**config.mk**
```make
export PLATFORM = asap7
export DESIGN_NAME = cpu_bus_responder
export DESIGN_NICKNAME = d
export VERILOG_FILES = /design/src/rtl/cpu_bus_pkg.sv /design/src/rtl/bus_sync2.sv /design/src/rtl/cpu_bus_responder.sv
export SDC_FILE = /design/constraint.sdc
export NUM_CORES = 1
export LEC_CHECK = 0
export ABC_AREA = 1
export BUFFER_PORTS_ARGS = -buffer_cell BUFx2_ASAP7_75t_R
export CAP_MARGIN = 10
export CORE_ASPECT_RATIO = 1.1
export CORE_UTILIZATION = 48
export CORNER = BC
export CTS_CLUSTER_SIZE = 12
export DETAILED_ROUTE_END_ITERATION = 8
export HOLD_SLACK_MARGIN = 2.0
export PLACE_DENSITY = 0.7
export SETUP_SLACK_MARGIN = 2.0
export SLEW_MARGIN = 25
export SYNTH_ARGS = -nofsm -noshare
export SYNTH_HDL_FRONTEND = slang
export SYNTH_HIERARCHICAL = 1
export SYNTH_MINIMUM_KEEP_SIZE = 0
export SYNTH_SLANG_ARGS = --single-unit
```
**constraint.sdc**
```tcl
# times in ps, capacitances in fF
create_clock -name CLK -period 200 [get_ports CLK]
set_input_delay 40 -clock CLK [delete_from_list [all_inputs] [get_ports CLK]]
set_output_delay 40 -clock CLK [all_outputs]
set_load 3 [all_outputs]
```
**src/rtl/cpu_bus_pkg.sv**
```systemverilog
// Shared types and helpers for the CPU bus responder: FSM encoding, SIZ codes,
// and the byte-lane enable logic for 32-bit and 16-bit ports.
package cpu_bus_pkg;

  localparam int unsigned DATA_W   = 32;
  localparam int unsigned ADDR_W   = 4;
  localparam int unsigned CNT_W    = 4;
  localparam int unsigned NUM_REGS = 4;
  localparam int unsigned LANES    = 4;

  typedef enum logic [1:0] {
    ST_IDLE = 2'd0,
    ST_WAIT = 2'd1,
    ST_ACK  = 2'd2,
    ST_HOLD = 2'd3
  } bus_state_e;

  localparam logic [1:0] SIZ_LONG  = 2'b00;
  localparam logic [1:0] SIZ_BYTE  = 2'b01;
  localparam logic [1:0] SIZ_WORD  = 2'b10;
  localparam logic [1:0] SIZ_3BYTE = 2'b11;

  // be[3] is lane 0 (bits 31:24), be[0] is lane 3 (bits 7:0).
  function automatic logic [LANES-1:0] lane_en(input logic [1:0] siz,
                                               input logic [1:0] a,
                                               input logic       port32);
    logic [1:0] half;
    logic [LANES-1:0] be;
    be   = '0;
    half = '0;
    if (port32) begin
      case (siz)
        SIZ_BYTE:  be = 4'b1000 >> a;
        SIZ_WORD:  be = a[1] ? 4'b0011 : 4'b1100;
        SIZ_3BYTE: be = (a == 2'b00) ? 4'b1110 : (4'b1111 >> a);
        default:   be = 4'b1111 >> a;
      endcase
    end else begin
      // 16-bit port: A1 picks the register half, A0 the byte within it.
      half = (siz == SIZ_BYTE) ? (a[0] ? 2'b01 : 2'b10) : 2'b11;
      be   = a[1] ? {2'b00, half} : {half, 2'b00};
    end
    return be;
  endfunction

  function automatic logic [DATA_W-1:0] lane_mask(input logic [LANES-1:0] be);
    return {{8{be[3]}}, {8{be[2]}}, {8{be[1]}}, {8{be[0]}}};
  endfunction

endpackage

```
**src/rtl/bus_sync2.sv**
```systemverilog
// Two-flop synchroniser for an active-low asynchronous strobe; resets to the
// inactive (high) level.
module bus_sync2 (
  input  logic clk,
  input  logic rst_n,
  input  logic d,
  output logic q
);

  logic meta;

  always_ff @(posedge clk or negedge rst_n) begin
    if (!rst_n) begin
      meta <= 1'b1;
      q    <= 1'b1;
    end else begin
      meta <= d;
      q    <= meta;
    end
  end

endmodule

```
**src/rtl/cpu_bus_responder.sv**
```systemverilog
// Asynchronous-bus slave with four 32-bit registers: synchronises AS_/DS_,
// inserts programmable wait states and answers with DSACK on a 32- or 16-bit port.
module cpu_bus_responder
  import cpu_bus_pkg::*;
#(
  parameter int unsigned WAITSTATES = 2,
  parameter bit          PORT32     = 1'b1
) (
  input  logic              CLK,
  input  logic              nRESET,
  input  logic              AS_,
  input  logic              DS_,
  input  logic              R_W,
  input  logic [1:0]        SIZ,
  input  logic [ADDR_W-1:0] ADDR,
  input  logic [DATA_W-1:0] DATA_IN,
  output logic [DATA_W-1:0] DATA_OUT,
  output logic              DATA_OE,
  output logic              DSACK0_,
  output logic              DSACK1_,
  output logic              BUSY
);

  logic s_as;
  logic s_ds;

  bus_state_e        state, state_d;
  logic [CNT_W-1:0]  cnt, cnt_d;
  logic              lat_rw, lat_rw_d;
  logic [1:0]        lat_siz, lat_siz_d;
  logic [ADDR_W-1:0] lat_addr, lat_addr_d;

  logic              dsack0_d, dsack1_d, oe_d, busy_d;
  logic [DATA_W-1:0] dout_d;
  logic              ack_entry;

  logic [DATA_W-1:0] regs [NUM_REGS];
  logic [1:0]        idx;
  logic [DATA_W-1:0] rd_word;
  logic [DATA_W-1:0] rd_data;
  logic [DATA_W-1:0] wr_data;
  logic [DATA_W-1:0] wr_mask;

  bus_sync2 u_sync_as (.clk(CLK), .rst_n(nRESET), .d(AS_), .q(s_as));
  bus_sync2 u_sync_ds (.clk(CLK), .rst_n(nRESET), .d(DS_), .q(s_ds));

  // Datapath views of the latched transfer; the 16-bit port uses DATA[31:16] only.
  always_comb begin
    idx     = lat_addr[3:2];
    rd_word = regs[idx];
    if (PORT32) begin
      rd_data = rd_word;
      wr_data = DATA_IN;
    end else begin
      rd_data = {(lat_addr[1] ? rd_word[15:0] : rd_word[31:16]), 16'h0000};
      wr_data = {DATA_IN[31:16], DATA_IN[31:16]};
    end
    wr_mask = lane_mask(lane_en(lat_siz, lat_addr[1:0], PORT32));
  end

  // Next-state and next-output logic.
  always_comb begin
    state_d    = state;
    cnt_d      = cnt;
    lat_rw_d   = lat_rw;
    lat_siz_d  = lat_siz;
    lat_addr_d = lat_addr;
    dsack0_d   = DSACK0_;
    dsack1_d   = DSACK1_;
    oe_d       = DATA_OE;
    dout_d     = DATA_OUT;
    ack_entry  = 1'b0;

    case (state)
      ST_IDLE: begin
        if (!s_as) begin
          state_d    = ST_WAIT;
          cnt_d      = CNT_W'(WAITSTATES);
          lat_rw_d   = R_W;
          lat_siz_d  = SIZ;
          lat_addr_d = ADDR;
        end
      end
      ST_WAIT: begin
        if (s_as) begin
          state_d = ST_IDLE;
        end else if (cnt == '0) begin
          if (!s_ds) begin
            state_d   = ST_ACK;
            ack_entry = 1'b1;
            dsack1_d  = 1'b0;
            dsack0_d  = ~PORT32;
            if (lat_rw) begin
              oe_d   = 1'b1;
              dout_d = rd_data;
            end
          end
        end else begin
          cnt_d = cnt - CNT_W'(1);
        end
      end
      ST_ACK: begin
        state_d = ST_HOLD;
      end
      ST_HOLD: begin
        // Only a negated AS_ ends the cycle; a re-assertion here is not seen.
        if (s_as) begin
          state_d  = ST_IDLE;
          dsack0_d = 1'b1;
          dsack1_d = 1'b1;
          oe_d     = 1'b0;
          dout_d   = '0;
        end
      end
      default: state_d = ST_IDLE;
    endcase

    busy_d = (state_d != ST_IDLE);
  end

  always_ff @(posedge CLK or negedge nRESET) begin
    if (!nRESET) begin
      state    <= ST_IDLE;
      cnt      <= '0;
      lat_rw   <= 1'b1;
      lat_siz  <= SIZ_LONG;
      lat_addr <= '0;
      DSACK0_  <= 1'b1;
      DSACK1_  <= 1'b1;
      DATA_OE  <= 1'b0;
      BUSY     <= 1'b0;
      DATA_OUT <= '0;
    end else begin
      state    <= state_d;
      cnt      <= cnt_d;
      lat_rw   <= lat_rw_d;
      lat_siz  <= lat_siz_d;
      lat_addr <= lat_addr_d;
      DSACK0_  <= dsack0_d;
      DSACK1_  <= dsack1_d;
      DATA_OE  <= oe_d;
      BUSY     <= busy_d;
      DATA_OUT <= dout_d;
    end
  end

  // Register file: a write lands once, on the edge that enters ACK.
  always_ff @(posedge CLK or negedge nRESET) begin
    if (!nRESET) begin
      for (int i = 0; i < NUM_REGS; i++) regs[i] <= '0;
    end else if (ack_entry && !lat_rw) begin
      regs[idx] <= (regs[idx] & ~wr_mask) | (wr_data & wr_mask);
    end
  end

endmodule

```
==> results of run 1 <==
through the flow:
| stage | TNS (ps) | cell area (sq um) | utilization (%) |
|---|---|---|---|
| 3_3_place_gp | 0 | 183.2 | 54.80 |
| 3_5_place_dp | 0 | 183.2 | 54.80 |
| 4_1_cts | 0 | 191.9 | 57.38 |
| 2_1_floorplan | -154.1 | 169.7 | - |
| 5_1_grt | -86.93 | 196.9 | 58.90 |
| 6_report | 0 | 196.9 | 58.90 |
worst max-delay path by stage:
stage / slack (ps) / to / cells past startpoint / start
after floorplan: -2 / regs[123] / 7 / cnt[0]
after global placement: 0.2 / regs[98] / 6 / lat_addr[2]
after global routing: -4 / DATA_OUT[5] / 8 / state[1]
after CTS: 1 / regs[3] / 7 / lat_addr[2]
final: 5 / regs[42] / 7 / cnt[0]
after detailed placement: 1 / regs[99] / 6 / cnt[1]
synthesized netlist by cell type, types with 2 or more instances:
cell,number
AND2x2,5
AND3x1,14
AO21x1,9
AOI21x1,82
BUFx2,44
BUFx3,16
BUFx6f,12
DFFASRHQNx1,180
INVx1,196
INVx2,6
INVx3,7
INVx4,5
NAND2x1,81
NOR2x1,152
NOR2x2,8
OA21x2,2
OAI21x1,358
TIEHIx1,3
cell type report:
cell class              count  share of cell area (%)
repair buffers            226                   12.13
multi-input cells         720                   39.21
tie cells                 180                   3.998
clock inverters            11                  0.7626
flip-flops and latches    180                   34.65
well taps                 142                   2.103
inverters                 214                   5.079
clock buffers              21                   2.073
report_power, final:
part,switching [mW],internal [mW],leakage (nW),total (mW)
clock,0.564,0.609,4.72,1.17
sequential,0.385,2.25,22.4,2.64
combinational,3.87,2.06,78.2,5.93
cell families (layout without fill, tap and decap cells):
logic type | Yosys count | count (layout) | synth area share, %
XOR/XNOR | 1 | 1 | 0.09905
AND/OR/NAND/NOR | 266 | 266 | 15.01
other | 3 | 180 | 0.08104
AO/OA/AOI/OAI | 453 | 453 | 32.51
buffers and inverters | 288 | 472 | 10.16
flip-flops | 180 | 180 | 42.14
flip-flops by register name (all words and copies together), names as in the netlist:
name / flops
BUSY: 1
DATA_OE: 1
DATA_OUT: 32
DSACK1_: 1
cnt: 4
lat_addr: 4
lat_rw: 1
lat_siz: 2
regs: 128
state: 2
u_sync_as/meta: 1
u_sync_as/q: 1
u_sync_ds/meta: 1
u_sync_ds/q: 1
metal layers:
layer / routed length, um / vias up / global-route usage [%]
M2: 1268 / 6481 / 24.50
M1: - / 4283 / -
M7: 0 / - / 0
M6: 0 / 0 / 0
M4: 347 / 72 / 2.066
M5: 61 / 0 / 2.046
M3: 1856 / 677 / 22.59
timing repair:
action / in CTS / in global routing
hold buffers: 28 / 0
hold endpoints to repair: 76 / 0
endpoints found under the setup margin: 75 / 152
cloned: 2 / 4
setup buffers: 5 / 26
pin swaps: 1 / 22
resized for setup: 5 / 40
==> run metrics, run 1 <==
Peak Freq=5118 MHz; RR Endpoint=regs[42]; status=finished, final reports clean; CTS buffer count=17; ranking of synthesized cells by area=DFFASRHQNx1 (42%), OAI21x1 (26%), NOR2x1 (8.2%), AOI21x1 (5.9%), INVx1 (5.3%); Worst setup SP type=flop; Final setup viols=0; Slew Limit Fails=0; #FFs+latches synth=180; register area share after synthesis=42.14%; Max Fanout on Critical Path=8; Layout Nets=1582; drt first pass iters=4; Routability Congestion=0.5527; DP HPWL=2432 um; average wire per standard cell=2.085 um; Tightest Pin Transition=116.6 ps; Fill cells=1743; Top Family by Delay on Critical Path=simple AND/OR/NAND/NOR gates; gr ovfl total=0; Rel. slew slack=63.55%; Critical Path RT=251 ps; DR iter-0 viols=215; Core Box Area=334.4 sq um; Syn Inst Count=1191; Area Growth Syn to Fin=21.63%; H-tree depth=4; share of layout cells above drive strength 1=19.33%; largest area contributor in the synthesized netlist=DFFASRHQNx1; Top FF cell, synth=DFFASRHQNx1; worst skew pair latency=66 ps; count of cell types in the netlist=29; fin cells=1694; Root Driver=BUFx4; minimum clock period=195.4 ps; Syn. warnings=34; flip-flop and latch area=68.23 sq um; crit-path cells=NAND2x2 -> NOR2x2 -> NAND3x2 -> BUFx3 -> NOR2x2 -> BUFx6f -> AOI21x1; Crit path top cell by count=NOR2x2; HP Class=in -> async; clock skew=4.939 ps; global-route wire length before repair=5560 um; Yosys top cell area share=42.14%; WS Path Type=reg -> reg; slowest stage delay, CP=50 ps; Leakage=105.2 nW; most common cell after layout, fill and taps aside=OAI21x1; die height=21.26 um; CTS tree=built; VDD IR-drop max=14.33 mV; FP Rows=71; setup ws final=4.613 ps; Async S/R FF share, synth=100.0%; Fin Hold WS=3.300 ps; syn avg cell area=0.1359 sq um; register-to-register setup slack=5 ps; Total GRT Usage=10.55%; number of port buffers=78; clk slew on worst S/H paths=15 ps; DR DRC count=0; Die ar.=414.8 sq um; Setup crit end kind=flop; reg2reg start=cnt[0]; reg2reg path depth=7; largest net degree at the start of global routing=47; Placed Instances=1597; area taken by multi-input logic gates=77.22 sq um; vias per cell=6.796; most frequent cells in the layout=OAI21x1 (358), INVx1 (194), DFFASRHQNx1 (180), TIEHIx1 (180), NOR2x1 (151); CP Buf/Inv Count=2; Longest Clk Path Bufs=2; chip width=19.51 um; CTS sink count=180; vias after detailed routing=11.51k; post-route ant nets=0; final WL=3532 um; I/O pins=79; power per cell area=49460 nW/um^2; Diodes inserted=0; DP Worst Slack=1.300 ps; fin crit share=97.69%; Initial Util=48.42%; vias in the first global route=10.57k; Critical-path top delay cell=DFFASRHQNx1; final count of hold timing violations=0; Arr. time, crit path=246 ps; Final Total Pwr=9.740 mW; Max Cap Violations=0; mapped cell area=161.9 sq um; RSZ-0062 raised after global routing=yes
Note: power is estimated with default switching activity, not from simulation.
==> run 2, diff against run 1 <==
CAP_MARGIN = default   (was 10)
CORE_UTILIZATION = 50   (was 48)
PLACE_DENSITY = 0.72   (was 0.7)
==> run 2 against run 1 <==
Compared with the run above: cell count decreased by 1.2%; non-clock buffer count fell by 17; first-iteration DRC count decreased by 9.8%; largest power group unchanged; routed wire length fell by 3.7%; sequential cell count unchanged; sequential share of layout area grew 0.69 points; utilization grew 1.7 points; power is 3.1% lower; maximum frequency is 0.39% higher; clock power decreased by 3%.
==> run metrics, run 2 (same netlist as run 1, synthesis figures left out) <==
Core Box Area=318.9 sq um; final count of hold timing violations=0; Worst setup SP type=flop; most frequent cells in the layout=OAI21x1 (358), INVx1 (194), DFFASRHQNx1 (180), TIEHIx1 (180), NOR2x1 (152); number of port buffers=78; worst skew pair latency=66 ps; most common cell after layout, fill and taps aside=OAI21x1; H-tree depth=4; final WL=3400 um; FP Rows=69; Diodes inserted=0; register-to-register setup slack=5 ps; Total GRT Usage=10.65%; vias per cell=6.790; largest net degree at the start of global routing=58; fin crit share=97.31%; Internal=4.689 mW; Peak Freq=5138 MHz; clock share of power=12.0%; Layout Nets=1565; average wire per standard cell=2.032 um; Final Cell Area=193.1 sq um; HP Class=in -> reg; reg2reg path depth=7; Area Growth Syn to Fin=19.27%; minimum clock period=194.6 ps; vias in the first global route=10.52k; wire length on M2=1186 um; Leakage=101.1 nW; vias after detailed routing=11.36k; clk slew on worst S/H paths=16 ps; part of the power in combinational logic=60.0%; Slew Limit Fails=0; post-route ant nets=0; Rel. slew slack=58.45%; share of layout cells above drive strength 1=18.31%; reg2reg start=lat_addr[2]; Final setup viols=0; Hold Crit Start=DATA_IN[5]; power per cell area=48900 nW/um^2; sw power=4.753 mW; Setup crit start=lat_addr[2]; WS Path Type=reg -> reg; chip width=19.16 um; WL M3=1823 um; CTS sink count=180; Fill cells=1702; Top Registers=regs (128), DATA_OUT (32); Root Driver=BUFx4; Worst Hold Path EP=regs[5]; status=finished, final reports clean; Setup crit end kind=flop; die height=20.87 um; global-route wire length before repair=5418 um; WL M4=333 um; Routability Congestion=0.5635; Largest register FFs=128; setup TNS=0 ps; DP HPWL=2415 um; Critical Path RT=249 ps; Initial Util=50.77%; sequential share of power=28.0%; Hold Path Cell Cnt=5; Longest Clk Path Bufs=2; Max Cap Violations=0; clock skew=6.108 ps; gr ovfl total=0; Tightest Pin Transition=133.0 ps; RR Endpoint=regs[83]; RSZ-0062 raised after global routing=yes; drt first pass iters=3; CTS tree=built; Max Fanout on Critical Path=16; DR DRC count=0; placed cell area=182.9 sq um; CTS buffer count=17; VDD IR-drop max=22.48 mV; Die ar.=399.9 sq um; Top reg by flops=regs; Arr. time, crit path=243 ps; I/O pins=79; Switching Fraction=50.34%; DR iter-0 viols=194
==> run 2: cell type report <==
class,instances,area [sq um],share of cell area (%)
multi-input cells,720,77.10,39.92
flip-flops and latches,180,68.23,35.33
repair buffers,209,20.81,10.77
inverters,214,9.914,5.134
tie cells,180,7.873,4.077
well taps,138,4.024,2.084
clock buffers,20,3.791,1.963
clock inverters,12,1.371,0.7097
==> run 2: critical path, cell delays in order (launching register included) <==
cell and delay, ps:
DFFASRHQNx1 52, BUFx6f 22, BUFx6f 20, NOR2x1 13
OAI21x1 8, NAND2x1 17, AOI21x1 19, OAI21x1 15
==> run 2: metal layers <==
layer,part of all wire [%],track usage (%),vias to the layer above
M1,-,-,4248
M5,1.6,1.824,0
M4,9.8,2.132,59
M6,0,0,0
M7,0,0,-
M3,54,23.20,670
M2,35,24.49,6382
==> run 2: worst max path at each step <==
stage                   endpoint  slack (ps)  cells past startpoint
global route            regs[19]          -1                      8
global placement        regs[92]           6                      7
floorplan              regs[123]          -2                      7
CTS                 DATA_OUT[14]           2                      9
finish                  regs[83]           5                      7
detailed placement      regs[93]           3                      7
==> run 2: stage by stage <==
stage,total power [mW],worst slack [ps],utilization [%],hold WS (ps),instances
after floorplan,7.321,-2.123,-,14.21,1368
after global placement,8.163,5.784,57.36,34.45,1597
after detailed placement,8.225,3.180,57.36,35.38,1597
after CTS,9.357,2.351,59.58,2.133,1653
after global routing,9.783,-1.018,60.55,2.539,1673
final,9.443,5.381,60.55,3.137,1673
==> run 2: power groups by stage <==
| stage | clock network [mW] | logic (mW) | registers, mW |
|---|---|---|---|
| 2_1_floorplan | 0 | 4.69 | 2.64 |
| 4_1_cts | 1.14 | 5.57 | 2.66 |
| 3_3_place_gp | 0 | 5.48 | 2.68 |
| 5_1_grt | 1.18 | 5.93 | 2.68 |
| 6_report | 1.13 | 5.67 | 2.64 |
| 3_5_place_dp | 0 | 5.53 | 2.70 |
==> run 2: repair_timing <==
action                                 in CTS  in global routing
setup buffers                               2                 15
pin swaps                                   0                  8
gates resized for setup                     2                 25
endpoints found under the hold margin      40                 12
hold buffers                               22                  5
setup endpoints to repair                  68                126
==> run 3, diff against run 2 <==
CELL_PAD_IN_SITES_DETAIL_PLACEMENT = 0   (was default)
CELL_PAD_IN_SITES_GLOBAL_PLACEMENT = 2   (was default)
CORE_UTILIZATION = 38   (was 50)
GPL_TIMING_DRIVEN = 0   (was default)
PLACE_DENSITY = default   (was 0.72)
PLACE_DENSITY_LB_ADDON = 0.1   (was default)
==> run 3 against run 2 <==
Compared with the run above: hold slack improved by 2.7 ps; die area rose by 28%; utilization fell by 12 points; clock-buffer cell count rose by 7; critical path type unchanged.
==> run metrics, run 3 (same netlist as run 1, synthesis figures left out) <==
global-route wire length before repair=6266 um; Fill cells=2352; minimum clock period=199.8 ps; Rel. slew slack=51.01%; vias per cell=6.698; most frequent cells in the layout=OAI21x1 (358), INVx1 (193), DFFASRHQNx1 (180), TIEHIx1 (180), NOR2x1 (139); most common cell after layout, fill and taps aside=OAI21x1; status=finished, final reports clean; post-route ant nets=0; Top reg by flops=regs; H-tree depth=4; Layout Nets=1605; Slew Limit Fails=0; vias in the first global route=10.49k; die height=23.65 um; Die ar.=512.7 sq um; DR iter-0 viols=147; reg2reg path depth=9; Max Fanout on Critical Path=10; DP HPWL=2981 um; clock skew=6.366 ps; HP Class=in -> reg; Setup crit end kind=flop; Fin Hold WS=5.884 ps; Largest register FFs=128; I/O pins=79; Area Growth Syn to Fin=25.33%; power per cell area=52470 nW/um^2; DR DRC count=0; WL M3=2236 um; VDD IR-drop max=11.50 mV; Root Driver=BUFx8; FP Rows=79; Tightest Pin Transition=156.8 ps; Final setup viols=0; final count of hold timing violations=0; Core Box Area=418.1 sq um; Diodes inserted=0; share of layout cells above drive strength 1=21.65%; WS Path Type=reg -> reg; largest net degree at the start of global routing=65; chip width=21.68 um; final WL=4199 um; Total GRT Usage=10.03%; CTS buffer count=17; CTS sink count=180; number of port buffers=78; Longest Clk Path Bufs=2; CTS tree=built; drt first pass iters=4; wire length on M2=1701 um; Hold Path Cell Cnt=5; average wire per standard cell=2.423 um; setup TNS=0 ps; Peak Freq=5005 MHz; WL M4=186 um; Critical Path RT=245 ps; clk slew on worst S/H paths=11 ps; worst skew pair latency=63 ps; Worst setup SP type=flop; Max Cap Violations=0; Arr. time, crit path=245 ps; Top Registers=regs (128), DATA_OUT (32); vias after detailed routing=11.61k; Initial Util=38.72%; RSZ-0062 raised after global routing=yes; Routability Congestion=0.5486; gr ovfl total=0; Leakage=110.7 nW; fin crit share=99.91%
[run 3: what timing repair did]
item | CTS | global route
hold buffers | 19 | 0
pin swaps | 39 | 59
resized for setup | 108 | 47
setup buffers | 40 | 33
gates cloned | 2 | 3
setup endpoints to repair | 161 | 156
hold endpoints to repair | 41 | 0
[run 3: through the flow]
step	cells	instance area [sq um]	worst slack, ps	utilization, %	power, mW
2_1_floorplan	1368	169.7	-2.123	-	7.321
3_3_place_gp	1604	180.0	-164.5	43.06	8.222
3_5_place_dp	1607	181.0	-39.47	43.30	8.240
4_1_cts	1697	197.3	-1.351	47.19	10.40
5_1_grt	1733	202.9	-4.423	48.53	11.06
6_report	1733	202.9	0.1853	48.53	10.65
[run 3: metal layers]
metal  part of all wire, %  track usage, %
M2                      41           23.26
M7                       0               0
M5                     1.8           2.007
M4                     4.4           1.557
M3                      53           21.82
M6                       0               0
[run 3: path summary, 6_finish.rpt]
kind                                start           to  slack (ps)
max                           lat_addr[2]     regs[27]         0.2
min reg2reg                u_sync_as/meta  u_sync_as/q          35
max reg2reg                   lat_addr[2]     regs[27]         0.2
min in group asynchronous          nRESET     regs[73]          14
min                           DATA_IN[10]    regs[106]           6
max in group asynchronous          nRESET    regs[119]          93
[run 3: power by group]
group | internal (mW) | leakage, nW | switching [mW]
clock network | 1.04 | 7.41 | 0.582
registers | 2.26 | 22.4 | 0.386
logic | 2.30 | 80.9 | 4.08
[run 3: layout make-up]
cell class | count | area (sq um) | area share, %
clock inverters | 5 | 0.3645 | 0.1796
plain buffers | 71 | 10.18 | 5.015
well taps | 158 | 4.607 | 2.270
repair buffers | 178 | 15.95 | 7.860
clock buffers | 27 | 7.246 | 3.571
multi-input cells | 720 | 78.38 | 38.63
inverters | 214 | 10.09 | 4.972
flip-flops and latches | 180 | 68.23 | 33.63
tie cells | 180 | 7.873 | 3.880
[run 3: critical path, cell delays in order, from the launching register on]
cell and delay [ps]:
DFFASRHQNx1 44, BUFx6f 18, INVx6 8, BUFx6f 17, BUFx12f 16, NOR2x1 11, OAI21x1 10, NAND2x1 15
AOI21x1 18, OAI21x1 13
